<file path="config.mk">
export PLATFORM = asap7
export DESIGN_NAME = dbus_wbuf_ctrl
export DESIGN_NICKNAME = d
export VERILOG_FILES = /design/src/rtl/dbus_wbuf_ctrl_pkg.sv /design/src/rtl/dbus_wbuf_ctrl_fifo.sv /design/src/rtl/dbus_wbuf_ctrl.sv
export SDC_FILE = /design/constraint.sdc
export NUM_CORES = 1
export LEC_CHECK = 0
export ABC_CLOCK_PERIOD_IN_PS = 370
export BUFFER_PORTS_ARGS = -buffer_cell BUFx2_ASAP7_75t_R
export CAP_MARGIN = 20
export CORE_MARGIN = 2
export CORE_UTILIZATION = 35
export CORNER = TC
export CTS_BUF_LIST = BUFx2_ASAP7_75t_R BUFx4_ASAP7_75t_R BUFx8_ASAP7_75t_R
export CTS_CLUSTER_DIAMETER = 50
export DETAILED_ROUTE_END_ITERATION = 12
export PLACE_DENSITY_LB_ADDON = 0.3
export SYNTH_ARGS = -nofsm -noshare
export SYNTH_HDL_FRONTEND = slang
export SYNTH_SLANG_ARGS = --single-unit
</file>
<file path="constraint.sdc">
# times in ps, capacitances in fF
create_clock -name clk -period 370 [get_ports clk]
set_clock_uncertainty 20 [all_clocks]
set_input_delay 37 -clock clk [delete_from_list [all_inputs] [get_ports clk]]
set_output_delay 37 -clock clk [all_outputs]
set_load 2 [all_outputs]
</file>
<file path="src/rtl/dbus_wbuf_ctrl_pkg.sv">
// Shared encodings for the data-bus write-buffer controller: bus size codes,
// FSM states and a helper for sizing the ack wait counter.
package dbus_wbuf_ctrl_pkg;

  typedef enum logic [1:0] {
    SZ_B = 2'b00,
    SZ_H = 2'b01,
    SZ_W = 2'b10
  } size_e;

  typedef enum logic {
    ST_IDLE = 1'b0,
    ST_BUS  = 1'b1
  } state_t;

  // Width of a down-counter that must hold the value TIMEOUT (at least one bit).
  function automatic int wait_width(input int timeout);
    return (timeout > 1) ? $clog2(timeout + 1) : 1;
  endfunction

endpackage

</file>
<file path="src/rtl/dbus_wbuf_ctrl_fifo.sv">
// Synchronous store-buffer FIFO with a combinational head (dout = oldest entry).
// Push to a full FIFO and pop from an empty one are ignored.
module dbus_wbuf_ctrl_fifo #(
  parameter int WIDTH = 66,
  parameter int DEPTH = 4
) (
  input  logic                     clk,
  input  logic                     rst,
  input  logic                     push,
  input  logic                     pop,
  input  logic [WIDTH-1:0]         din,
  output logic [WIDTH-1:0]         dout,
  output logic                     full,
  output logic                     empty,
  output logic [$clog2(DEPTH):0]   count
);

  localparam int PW = $clog2(DEPTH);
  localparam logic [PW:0]   CNT_ONE = (PW+1)'(1);
  localparam logic [PW:0]   CNT_MAX = (PW+1)'(DEPTH);
  localparam logic [PW-1:0] PTR_ONE = PW'(1);

  logic [WIDTH-1:0] mem [DEPTH];
  logic [PW-1:0]    wr_ptr;
  logic [PW-1:0]    rd_ptr;
  logic             do_push;
  logic             do_pop;

  assign do_push = push & ~full;
  assign do_pop  = pop & ~empty;

  // Power-of-two depth: pointers wrap by plain overflow.
  always_ff @(posedge clk) begin
    if (rst) begin
      wr_ptr <= '0;
      rd_ptr <= '0;
      count  <= '0;
    end else begin
      if (do_push) wr_ptr <= wr_ptr + PTR_ONE;
      if (do_pop)  rd_ptr <= rd_ptr + PTR_ONE;
      case ({do_push, do_pop})
        2'b10:   count <= count + CNT_ONE;
        2'b01:   count <= count - CNT_ONE;
        default: count <= count;
      endcase
    end
  end

  always_ff @(posedge clk) begin
    if (do_push) mem[wr_ptr] <= din;
  end

  assign dout  = mem[rd_ptr];
  assign full  = (count == CNT_MAX);
  assign empty = (count == '0);

endmodule

</file>
<file path="src/rtl/dbus_wbuf_ctrl.sv">
// Data-memory bus controller: posted-write buffer, ACKD_n wait states and bus
// timeout between the pipeline and the external data bus. All bus outputs are registered.
//
//  state   | meaning
//  --------+----------------------------------------------------------------
//  ST_IDLE | bus released (MREQ=0); may issue FIFO head, else a new load
//  ST_BUS  | transaction on the bus; outputs held until ack or timeout
module dbus_wbuf_ctrl
  import dbus_wbuf_ctrl_pkg::*;
#(
  parameter int AW         = 32,
  parameter int DW         = 32,
  parameter int WBUF_DEPTH = 4,
  parameter int TIMEOUT    = 255
) (
  input  logic                          clk,
  input  logic                          rst,
  input  logic                          req_valid,
  output logic                          req_ready,
  input  logic                          req_write,
  input  logic [1:0]                    req_size,
  input  logic [AW-1:0]                 req_addr,
  input  logic [DW-1:0]                 req_wdata,
  output logic                          rsp_valid,
  output logic [DW-1:0]                 rsp_rdata,
  output logic                          bus_err,
  output logic [$clog2(WBUF_DEPTH):0]   wbuf_cnt,
  output logic [AW-1:0]                 DAD,
  output logic                          MREQ,
  output logic                          WRITE,
  output logic [1:0]                    SIZE,
  output logic [DW-1:0]                 ddt_o,
  output logic                          ddt_oe,
  input  logic [DW-1:0]                 ddt_i,
  input  logic                          ACKD_n
);

  localparam int EW = AW + DW + 2;
  localparam int TW = wait_width(TIMEOUT);
  localparam logic [TW-1:0] WAIT_LOAD = TW'(TIMEOUT);
  localparam logic [TW-1:0] WAIT_ONE  = TW'(1);

  state_t         state_q;
  state_t         state_nxt;
  logic           ld_pend_q;
  logic           ld_pend_nxt;
  logic [TW-1:0]  wait_q;
  logic [TW-1:0]  wait_nxt;

  logic           mreq_nxt;
  logic           write_nxt;
  logic [AW-1:0]  dad_nxt;
  logic [1:0]     size_nxt;
  logic [DW-1:0]  ddt_nxt;
  logic           rsp_valid_nxt;
  logic [DW-1:0]  rsp_rdata_nxt;
  logic           bus_err_nxt;

  logic           fifo_pop;
  logic           fifo_full;
  logic           fifo_empty;
  logic [EW-1:0]  fifo_dout;
  logic [AW-1:0]  head_addr;
  logic [DW-1:0]  head_data;
  logic [1:0]     head_size;

  logic           ld_ready;
  logic           st_acc;
  logic           ld_acc;
  logic           timed_out;

  // Loads only go out on an idle bus with nothing buffered, so they can never
  // overtake a posted store and no read forwarding is required.
  assign ld_ready  = (state_q == ST_IDLE) & fifo_empty & ~ld_pend_q;
  assign req_ready = req_write ? ~fifo_full : ld_ready;
  assign st_acc    = req_valid & req_write & ~fifo_full;
  assign ld_acc    = req_valid & ~req_write & ld_ready;

  dbus_wbuf_ctrl_fifo #(
    .WIDTH (EW),
    .DEPTH (WBUF_DEPTH)
  ) u_fifo (
    .clk   (clk),
    .rst   (rst),
    .push  (st_acc),
    .pop   (fifo_pop),
    .din   ({req_addr, req_wdata, req_size}),
    .dout  (fifo_dout),
    .full  (fifo_full),
    .empty (fifo_empty),
    .count (wbuf_cnt)
  );

  assign head_addr = fifo_dout[EW-1 -: AW];
  assign head_data = fifo_dout[DW+1 -: DW];
  assign head_size = fifo_dout[1:0];

  assign timed_out = (TIMEOUT != 0) && (wait_q == WAIT_ONE);

  always_comb begin
    state_nxt     = state_q;
    ld_pend_nxt   = ld_pend_q;
    wait_nxt      = wait_q;
    mreq_nxt      = MREQ;
    write_nxt     = WRITE;
    dad_nxt       = DAD;
    size_nxt      = SIZE;
    ddt_nxt       = ddt_o;
    rsp_valid_nxt = 1'b0;
    rsp_rdata_nxt = rsp_rdata;
    bus_err_nxt   = 1'b0;
    fifo_pop      = 1'b0;

    case (state_q)
      ST_IDLE: begin
        // A store arriving into an empty buffer goes straight out from the
        // request fields; its FIFO copy stays until the bus acknowledges it.
        if (!fifo_empty || st_acc) begin
          state_nxt = ST_BUS;
          mreq_nxt  = 1'b1;
          write_nxt = 1'b1;
          wait_nxt  = WAIT_LOAD;
          dad_nxt   = fifo_empty ? req_addr  : head_addr;
          size_nxt  = fifo_empty ? req_size  : head_size;
          ddt_nxt   = fifo_empty ? req_wdata : head_data;
        end else if (ld_acc) begin
          state_nxt   = ST_BUS;
          ld_pend_nxt = 1'b1;
          mreq_nxt    = 1'b1;
          write_nxt   = 1'b0;
          wait_nxt    = WAIT_LOAD;
          dad_nxt     = req_addr;
          size_nxt    = req_size;
          ddt_nxt     = '0;
        end
      end

      ST_BUS: begin
        // Ack wins over a timeout falling on the same cycle.
        if (!ACKD_n || timed_out) begin
          state_nxt   = ST_IDLE;
          ld_pend_nxt = 1'b0;
          mreq_nxt    = 1'b0;
          write_nxt   = 1'b0;
          dad_nxt     = '0;
          size_nxt    = '0;
          ddt_nxt     = '0;
          bus_err_nxt = ACKD_n;
          if (ld_pend_q) begin
            rsp_valid_nxt = 1'b1;
            rsp_rdata_nxt = ACKD_n ? '0 : ddt_i;
          end else begin
            fifo_pop = 1'b1;
          end
        end else if (TIMEOUT != 0) begin
          wait_nxt = wait_q - WAIT_ONE;
        end
      end

      default: state_nxt = ST_IDLE;
    endcase
  end

  always_ff @(posedge clk) begin
    if (rst) begin
      state_q   <= ST_IDLE;
      ld_pend_q <= 1'b0;
      wait_q    <= '0;
      MREQ      <= 1'b0;
      WRITE     <= 1'b0;
      DAD       <= '0;
      SIZE      <= '0;
      ddt_o     <= '0;
      ddt_oe    <= 1'b0;
      rsp_valid <= 1'b0;
      rsp_rdata <= '0;
      bus_err   <= 1'b0;
    end else begin
      state_q   <= state_nxt;
      ld_pend_q <= ld_pend_nxt;
      wait_q    <= wait_nxt;
      MREQ      <= mreq_nxt;
      WRITE     <= write_nxt;
      DAD       <= dad_nxt;
      SIZE      <= size_nxt;
      ddt_o     <= ddt_nxt;
      ddt_oe    <= mreq_nxt & write_nxt;
      rsp_valid <= rsp_valid_nxt;
      rsp_rdata <= rsp_rdata_nxt;
      bus_err   <= bus_err_nxt;
    end
  end

endmodule
</file>
==> metrics.txt, run 1 <==
run status completed; CP delay by family, top simple AND/OR/NAND/NOR gates; main flop type after synthesis DFFHQNx1; gr usage total 7.54%; min-delay worst type in2reg; DIE AREA 947 sq um; wire length on M2 2.51 mm; largest net degree at the start of global routing 87; Core ar. 706 sq um; Worst slew margin 36.8%; DRC Markers 0; grt ovf 0; fin nets 2,602; Slew Viols, Final 0; leakage dissipation 274 nW; TritonCTS clock tree done; drt total wl 6.04 mm; ANT cells 0; worst hold slack 8.11 ps; M4 Routed Length 541 um; Tmin final 354 ps; routed len/inst 2.17 um; Max VDD drop 3.89 mV; CP max FO 71; routability-driven placement congestion ratio 0.521; via count 18.6k; placed wire-length estimate 3.51 mm; synth unique cells 34; synthesized flop and latch total 386; crit path buf inv count 2; Setup crit start kind register; Syn-to-layout area delta 22.3%; MaxCap Viol Count 0; CTS buffer count 49; RSZ-0062 raised after global routing no; Synthesis Warnings 1; Worst-Margin Slew 202 ps; Die Y 30.8 um; Crit. End Element register; most frequent cells in the layout BUFx2 (635), DFFHQNx1 (382), NOR2x1 (313); Post-Synthesis Cells 1,945; CP max-delay cell DFFHQNx2; 1st-iter DRT viols 390; I/O Buffers 209; share of post-route cells with drive strength above 1 42.0%; TritonCTS Sinks 386; setup tns final 0 ps; H-Tree Depth 2; Antenna Nets Post-Route 0; WL M3 2.78 mm; Clock Latency Late Sink 87 ps; CP Cell Sequence NAND2x2, OA21x2, AND3x1, BUFx24, NOR2x1, AO21x1, BUFx2; Vias/cell 6.70; Filler Cells Inserted 3,447; Synth Cell Area 251 sq um; most common cell after layout, fill and taps aside BUFx2; vias in the first global route 17.6k; Initial Utilization 35.5%; WP data arrival 415 ps; delay of the slowest cell on the worst path 75 ps; detailed-router iteration count before antenna repair 4; FMAX 2.83 GHz; WP data required 431 ps; final setup fails 0; Final Cycle Share 95.6%; die extent in x 30.8 um; Synthesized Nets 2,048; sequential area share after synthesis 44.9%; crit path kind reg2reg; first-pass GRT wire length 9.34 mm; Clock Tree Buf Depth 3; share of flip-flops with an asynchronous set or reset 0%; FP Rows 98; final hold violation count 0; clock root buffer BUFx8; I/O pin total 210; Reg clk slew, reported paths 15 ps; Mean Syn Cell Area 0.129 sq um; Power Density 13,700 nW/um^2
## metrics by stage
step	instance area [sq um]	total power, W	instances	util, %	worst slack, ps
after detailed placement	265	0.00310	2288	37.6	24.8
after floorplan	251	0.00295	1945	-	82.7
after CTS	307	0.00424	2776	43.4	14.2
after global placement	265	0.00309	2288	37.6	30.6
after global routing	307	0.00436	2780	43.5	5.40
final	307	0.00422	2780	43.5	16.2
## final timing paths
kind	from	endpoint	slack [ps]	cells after the start
setup / recovery	u_fifo.count[0]$_SDFFE_PP0P_	u_fifo.mem[3][13]$_DFFE_PP_	16	7
hold / removal	req_addr[23]	u_fifo.mem[1][57]$_DFFE_PP_	8	5
setup reg to reg	u_fifo.count[0]$_SDFFE_PP0P_	u_fifo.mem[3][13]$_DFFE_PP_	16	7
hold reg to reg	u_fifo.rd_ptr[1]$_SDFFE_PP0P_	register	43	2
## tightest hold or removal path, cell delays in order
cell	delay, ps
BUFx2	15
BUFx2	17
BUFx2	17
BUFx2	22
AO21x1	22
## layout make-up
type	instances	area, sq um	area share (%)
Sequential cell	386	113	36.7
Multi-Input combinational cell	1156	112	36.5
Timing Repair Buffer	652	51.9	16.9
Clock buffer	80	11.5	3.76
Inverter	254	11.1	3.63
Tap cell	246	7.17	2.34
Clock inverter	6	0.627	0.204
## state kept, by name (all words and copies together), names as in the netlist, 2 cells and up, named ones only
name,count
DAD,32
SIZE,2
ddt_o,32
rsp_rdata,32
u_fifo.count,3
u_fifo.mem,264
u_fifo.rd_ptr,2
u_fifo.wr_ptr,2
wait_q,8
## cell usage after synthesis (all sizes together), types with 2 or more instances
cell type / instances / area, sq um
AND3: 11 / 0.962
OR3: 53 / 4.64
OAI21: 4 / 0.467
OA211: 181 / 21.1
AOI221: 2 / 0.408
AND5: 3 / 0.525
INV: 254 / 11.1
NAND2: 134 / 11.8
BUF: 149 / 15.3
AND2: 12 / 1.05
AND4: 3 / 0.321
OA21: 78 / 7.96
NOR2: 313 / 27.4
DFFHQN: 386 / 113
XNOR2: 8 / 1.28
OA22: 3 / 0.437
XOR2: 2 / 0.321
AO21: 288 / 25.2
AO22: 33 / 4.77
OR2: 3 / 0.292
AOI21: 2 / 0.233
AO32: 21 / 2.45
## logic make-up after synthesis
kind of cell / synth area share [%]
DFF: 44.9
xor gates and xnor gates: 0.639
and+or+nand+nor: 18.8
AOI/OAI and AO/OA: 25.2
buffers and inverters: 10.5
## routing by layer
metal / track usage (%) / share of wire (%) / up-vias
M5: 1.79 / 3.5 / 0
M6: 0 / 0 / 0
M1: - / - / 7530
M3: 14.8 / 46 / 873
M2: 17.9 / 42 / 10000
M7: 0 / 0 / -
M4: 2.28 / 9.0 / 180
## report_power, final
part	internal, W	switching [W]
clock	0.000578	0.000447
combinational	0.000701	0.000486
sequential	0.00177	0.000230
total	0.00305	0.00116
## what timing repair did
action | CTS | global route
resized for setup | 0 | 3
setup buffers | 0 | 4
setup endpoints to repair | 0 | 26
endpoints found under the hold margin | 373 | 0
hold buffers | 402 | 0
No activity file was read; power rests on OpenSTA's default activity.
==> inputs of run 2 (changes only) <==
Settings changed: ABC_AREA set to 1.
==> run 2 against run 1 <==
- clock power up 5%
- routed wire length up 4.9%
- cell count up 4.9%
- sequential share of layout area down 2.0 points
- critical endpoint is now ddt_o[22]$_SDFFE_PP0P_
- maximum frequency down 2.3%
- utilization up 0.68 points
- global-route usage up 0.069 points
- total power up 2.0%
- largest power group unchanged
==> metrics.txt, run 2 <==
Setup crit start kind register; DIE AREA 979 sq um (+3.3%); CP delay by family, top simple AND/OR/NAND/NOR gates; synthesized flop and latch total 386 (unchanged); Synthesis Warnings 1 (unchanged); final setup fails 0 (unchanged); I/O Buffers 209 (unchanged); share of post-route cells with drive strength above 1 39.5% (-2.6 points); FMAX 2.76 GHz (-2.3%); r2r setup slk 8 ps (-8 ps); commonest cells in the netlist DFFHQNx1 (386), AO21x1 (342), NAND2x1 (341); I/O pin total 210 (unchanged); Clock Latency Late Sink 86 ps (about the same); largest net degree at the start of global routing 66 (-24%); Max VDD drop 4.59 mV (+18%); min-delay worst type in2reg; Synth top area share 43.2% (-1.7 points); Placement Cell Area 282 sq um (+6.5%); run status completed; Final Cycle Share 97.8% (+2.2 points); Vias/cell 6.77 (+1.1%); gr usage total 7.61% (+0.069 points); Tmin final 362 ps (+8.18 ps); routability-driven placement congestion ratio 0.538 (+3.2%); main flop type after synthesis DFFHQNx1; leakage dissipation 295 nW (+7.6%); Reg clk slew, reported paths 15 ps (about the same); setup tns final 0 ps (unchanged); hold depth 5 (unchanged); MaxCap Viol Count 0 (unchanged); M4 Routed Length 524 um (-3.1%); WP data arrival 412 ps (-3 ps); most frequent cells in the layout BUFx2 (603), DFFHQNx1 (383), AO21x1 (342); Worst-Margin Slew 162 ps (-39.8 ps); detailed-router iteration count before antenna repair 4 (unchanged); Antenna Nets Post-Route 0 (unchanged); crit path kind reg2reg; CTS buffer count 50 (+2.0%); grt ovf 0 (unchanged); CP max-delay cell DFFHQNx1; min-delay src req_wdata[16]; register area 113 sq um (unchanged); synth top area cells DFFHQNx1 (43%), AO21x1 (11%), NAND2x1 (11%); CP max FO 25 (-65%); max reg flops 264 (unchanged); first-pass GRT wire length 9.78 mm (+4.8%); Die Y 31.3 um (+1.7%); final instance area 325 sq um (+5.7%); Post-Synthesis Cells 2,059 (+5.9%); final hold violation count 0 (unchanged); fin nets 2,727 (+4.8%); Mean Syn Cell Area 0.127 sq um (-1.9%); crit path buf inv count 4 (+2); Filler Cells Inserted 3,649 (+5.9%); Yosys top cell by area DFFHQNx1; post-layout util 44.2% (+0.68 points); WHS Endpoint u_fifo.mem[1][18]$_DFFE_PP_; Syn-to-layout area delta 24.6%; clock root buffer BUFx8; FP Rows 100 (+2.0%); most common cell after layout, fill and taps aside BUFx2; delay of the slowest cell on the worst path 62 ps (-13 ps); TritonCTS Sinks 386 (unchanged); H-Tree Depth 2 (unchanged); Initial Utilization 35.5% (-0.095 points); wire length on M2 2.64 mm (+5.1%); Clock Tree Buf Depth 3 (unchanged); Slew Viols, Final 0 (unchanged); routed len/inst 2.17 um (about the same); Synth Cell Area 261 sq um (+3.8%); synth unique cells 25 (-26%); Worst R2R End ddt_o[22]$_SDFFE_PP0P_; Worst slew margin 49.2% (+12 points); Crit. End Element register; die extent in x 31.3 um (+1.7%); share of flip-flops with an asynchronous set or reset 0% (unchanged); 1st-iter DRT viols 277 (-29%); sequential area share after synthesis 43.2% (-1.7 points); placed wire-length estimate 4.00 mm (+14%); via count 19.7k (+6.0%); drt total wl 6.34 mm (+4.9%); DRC Markers 0 (unchanged); TritonCTS clock tree done; vias in the first global route 18.6k (+5.7%); Core ar. 735 sq um (+4.1%); footprint of the multi-input gates 131 sq um (+17%); ANT cells 0 (unchanged); Power Density 13,200 nW/um^2 (-3.6%); worst r2r src u_fifo.count[1]$_SDFFE_PP0P_; worst r2r path cells 11 (+4); WL M3 2.97 mm (+6.8%); Power Total 0.00430 W (+2.0%); top-count cell post-synth DFFHQNx1; RSZ-0062 raised after global routing yes; most flop-heavy register u_fifo.mem; WP data required 420 ps (-11 ps); Synthesized Nets 2,162 (+5.6%); CP Cell Sequence NAND2x2, BUFx3, NOR2x2, AND3x4, NOR2x2, NAND2x1, BUFx3, INVx3, BUFx10, NAND2x1, AOI21x1; worst hold slack 8.96 ps (+0.850 ps)
==> run 2: cell count changes after synthesis, sizes merged, moves of 84 or more <==
cell	previous run	this run
NOR2	313	211
NAND2	134	344
AOI21	2	86
OA211	181	0
INV	254	143
OA21	78	170
==> run 2: layout make-up <==
cell class	count	area share (%)
clock buffers	87	3.87
repair buffers	668	16.7
well taps	251	2.25
inverters	143	1.98
multi-input cells	1375	40.4
flip-flops and latches	386	34.7
clock inverters	5	0.0943
==> run 2: through the flow <==
stage               worst slack (ps)  instances
detailed placement              1.29       2442
global route                   -2.54       2915
finish                          7.99       2915
global placement                5.50       2442
floorplan                       20.8       2059
CTS                             1.69       2906
==> run 2: kinds of logic after synthesis <==
logic type | synth area share (%)
compound gates | 26.6
simple gates | 22.9
flops | 43.2
buf+inv | 6.85
xor+xnor | 0.431
==> run 2: timing repair <==
action,4_1_cts,5_1_grt
pin swaps,1,6
hold buffers,370,0
resized for setup,1,26
endpoints found under the hold margin,381,0
cloned,0,1
setup buffers,2,8
setup endpoints to repair,1,55
==> run 2: worst min-delay path, delay by kind of cell <==
family,cells,cell delay [ps]
AO/OA/AOI/OAI,1,21
buffers and inverters,4,70
==> run 2: how the worst max path moves through the flow <==
stage,endpoint,startpoint,slack [ps],depth (start not counted)
2_1_floorplan,DAD[11]$_SDFFE_PP0P_,u_fifo.count[0]$_SDFFE_PP0P_,21,10
3_3_place_gp,DAD[1]$_SDFFE_PP0P_,u_fifo.count[1]$_SDFFE_PP0P_,5,9
3_5_place_dp,SIZE[1]$_SDFFE_PP0P_,u_fifo.count[1]$_SDFFE_PP0P_,1,9
4_1_cts,req_ready,u_fifo.count[2]$_SDFFE_PP0P_,2,5
5_1_grt,u_fifo.mem[3][42]$_DFFE_PP_,u_fifo.count[1]$_SDFFE_PP0P_,-3,9
6_report,ddt_o[22]$_SDFFE_PP0P_,u_fifo.count[1]$_SDFFE_PP0P_,8,11
==> run 2: report_power, final <==
group / leakage [nW] / internal (W) / total (W) / switching (W)
registers: 86.3 / 0.00167 / 0.00185 / 0.000170
clock network: 16.6 / 0.000626 / 0.00108 / 0.000451
logic: 192 / 0.000720 / 0.00138 / 0.000658
==> run 2: routing by layer <==
metal / vias to the layer above / part of all wire, % / global-route usage (%)
M1: 7879 / - / -
M2: 10800 / 42 / 18.2
M3: 902 / 47 / 15.2
M4: 180 / 8.3 / 1.87
M5: 0 / 3.2 / 1.70
M6: 0 / 0 / 0
M7: - / 0 / 0
==> inputs of run 3 (changes only) <==
Settings changed: CORE_UTILIZATION 35 to 25.
==> run 3 against run 2 <==
- count of clock-buffer cells in the layout is 6 lower
- hold slack worse by 2.9 ps
- non-clock buffer count rose by 29
- sequential share of layout area decreased by 0.27 points
- register-to-register slack about the same
- global-route usage shrank 1.3 points
- final area increased by 0.78%
- die area rose by 35%
- via count grew 0.42%
- critical path type unchanged
==> metrics.txt, run 3 (synthesized netlist as in run 2, its figures left out) <==
run status completed; min-delay src req_addr[11]; final hold violation count 0 (unchanged); most frequent cells in the layout BUFx2 (641), DFFHQNx1 (383), AO21x1 (341); Setup crit start kind register; Clock Tree Buf Depth 3 (unchanged); delay of the slowest cell on the worst path 66 ps (+3 ps); Tmin final 363 ps (+1.21 ps); largest net degree at the start of global routing 85 (+29%); Power Density 13,200 nW/um^2 (-0.22%); final setup fails 0 (unchanged); FP Rows 118 (+18%); footprint of the multi-input gates 131 sq um (-0.31%); Final Cycle Share 98.2% (+0.33 points); placed wire-length estimate 4.35 mm (+8.7%); die extent in x 36.3 um (+16%); CP max-delay cell DFFHQNx1; CP delay by family, top simple AND/OR/NAND/NOR gates; crit path kind reg2reg; CP Cell Sequence NAND2x2, NOR2x2, AND3x1, NOR2x1, NAND2x1, BUFx4, NOR2x1, AOI211x1; via count 19.8k (+0.42%); Die Y 36.3 um (+16%); WL M3 3.32 mm (+12%); WP data required 423 ps (+3 ps); max reg flops 264 (unchanged); Top cell by count, worst path NOR2x1; routability-driven placement congestion ratio 0.531 (-1.3%); Worst slew margin 46.6% (-2.6 points); FMAX 2.75 GHz (-0.33%); leakage dissipation 295 nW (about the same); drt total wl 7.07 mm (+12%); Syn-to-layout area delta 25.6%; Crit. End Element register; Post-Layout Cell Count 2,988 (+2.5%); Vias/cell 6.63 (-2.0%); MaxCap Viol Count 0 (unchanged); register area 113 sq um (unchanged); share of post-route cells with drive strength above 1 39.9% (+0.44 points); Core ar. 1030 sq um (+40%); crit path from u_fifo.count[1]$_SDFFE_PP0P_; Filler Cells Inserted 4,784 (+31%); Clock Latency Late Sink 93 ps (+7 ps); ANT cells 0 (unchanged); gr usage total 6.28% (-1.3 points); CTS buffer count 51 (+2.0%); 1st-iter DRT viols 325 (+17%); most common cell after layout, fill and taps aside BUFx2; routed len/inst 2.37 um (+8.8%); CP max FO 28 (+12%); most flop-heavy register u_fifo.mem; setup ws final 6.78 ps (-1.21 ps); Slew Viols, Final 0 (unchanged); I/O Buffers 209 (unchanged); fin nets 2,757 (+1.1%); first-pass GRT wire length 10.6 mm (+8.5%); Max VDD drop 4.19 mV (-8.7%); worst r2r src u_fifo.count[1]$_SDFFE_PP0P_; WP data arrival 416 ps (+4 ps); wire length on M2 2.94 mm (+11%); Antenna Nets Post-Route 0 (unchanged); Reg clk slew, reported paths 15 ps (about the same); min-delay worst type in2reg; DRC Markers 0 (unchanged); dpl ws -16.3 ps (-17.6 ps); RSZ-0062 raised after global routing yes; dpl cells 2,466 (+0.98%); Initial Utilization 25.4% (-10 points); detailed-router iteration count before antenna repair 4 (unchanged); DIE AREA 1320 sq um (+35%); I/O pin total 210 (unchanged); M4 Routed Length 579 um (+10%); vias in the first global route 18.9k (+1.2%); TritonCTS Sinks 386 (unchanged); TritonCTS clock tree done; crit path buf inv count 1 (-3); grt ovf 0 (unchanged); Worst-Margin Slew 171 ps (+8.47 ps); clock root buffer BUFx8; H-Tree Depth 2 (unchanged)
run 3: worst reg2reg max path, delay by kind of cell (launching register included):
kind	cells	stage delay, ps
buf+inv	1	55
compound gates	1	18
simple gates	6	187
flops	1	66
run 3: report_power, final:
group | internal [W] | leakage, nW | switching [W]
clock network | 0.000636 | 17.2 | 0.000478
logic | 0.000701 | 191 | 0.000663
registers | 0.00167 | 86.3 | 0.000172
run 3: per-stage QoR:
step,util [%],TNS (ps),instance area [sq um],hold slack [ps],total power (W)
after floorplan,-,0,261,19.6,0.00288
final,31.9,0,327,6.06,0.00432
after global placement,27.4,-102,281,44.5,0.00311
after CTS,31.7,0,325,0.0136,0.00435
after global routing,31.9,-21.4,327,0.614,0.00448
after detailed placement,27.4,-124,281,45.1,0.00312
run 3: final cells by class:
type	count	share of cell area, %
clock inverters	10	0.223
inverters	143	1.97
clock buffers	81	3.80
flip-flops and latches	386	34.4
multi-input cells	1375	40.0
repair buffers	697	16.9
well taps	296	2.64
run 3: layer usage:
metal	up-vias	share of wire [%]	track usage (%)
M4	175	8.2	1.70
M3	877	47	12.6
M5	0	3.3	1.58
M2	10800	42	14.7
M1	7937	-	-
M6	0	0	0
M7	-	0	0
run 3: path summary, 6_finish.rpt:
| check | to | slack [ps] | cells after the start |
|---|---|---|---|
| worst max register to register | DAD[9]$_SDFFE_PP0P_ | 7 | 8 |
| worst min-delay path | u_fifo.mem[1][45]$_DFFE_PP_ | 6 | 5 |
| worst max-delay path | DAD[9]$_SDFFE_PP0P_ | 7 | 8 |
| worst min register to register | register | 44 | 1 |
run 3: timing repair:
action                                  CTS  global route
endpoints found under the setup margin    9            94
resized for setup                         6            15
hold buffers                            417             0
cloned                                    1             2
setup buffers                             5             6
endpoints found under the hold margin   374             0
pin swaps                                 4             6
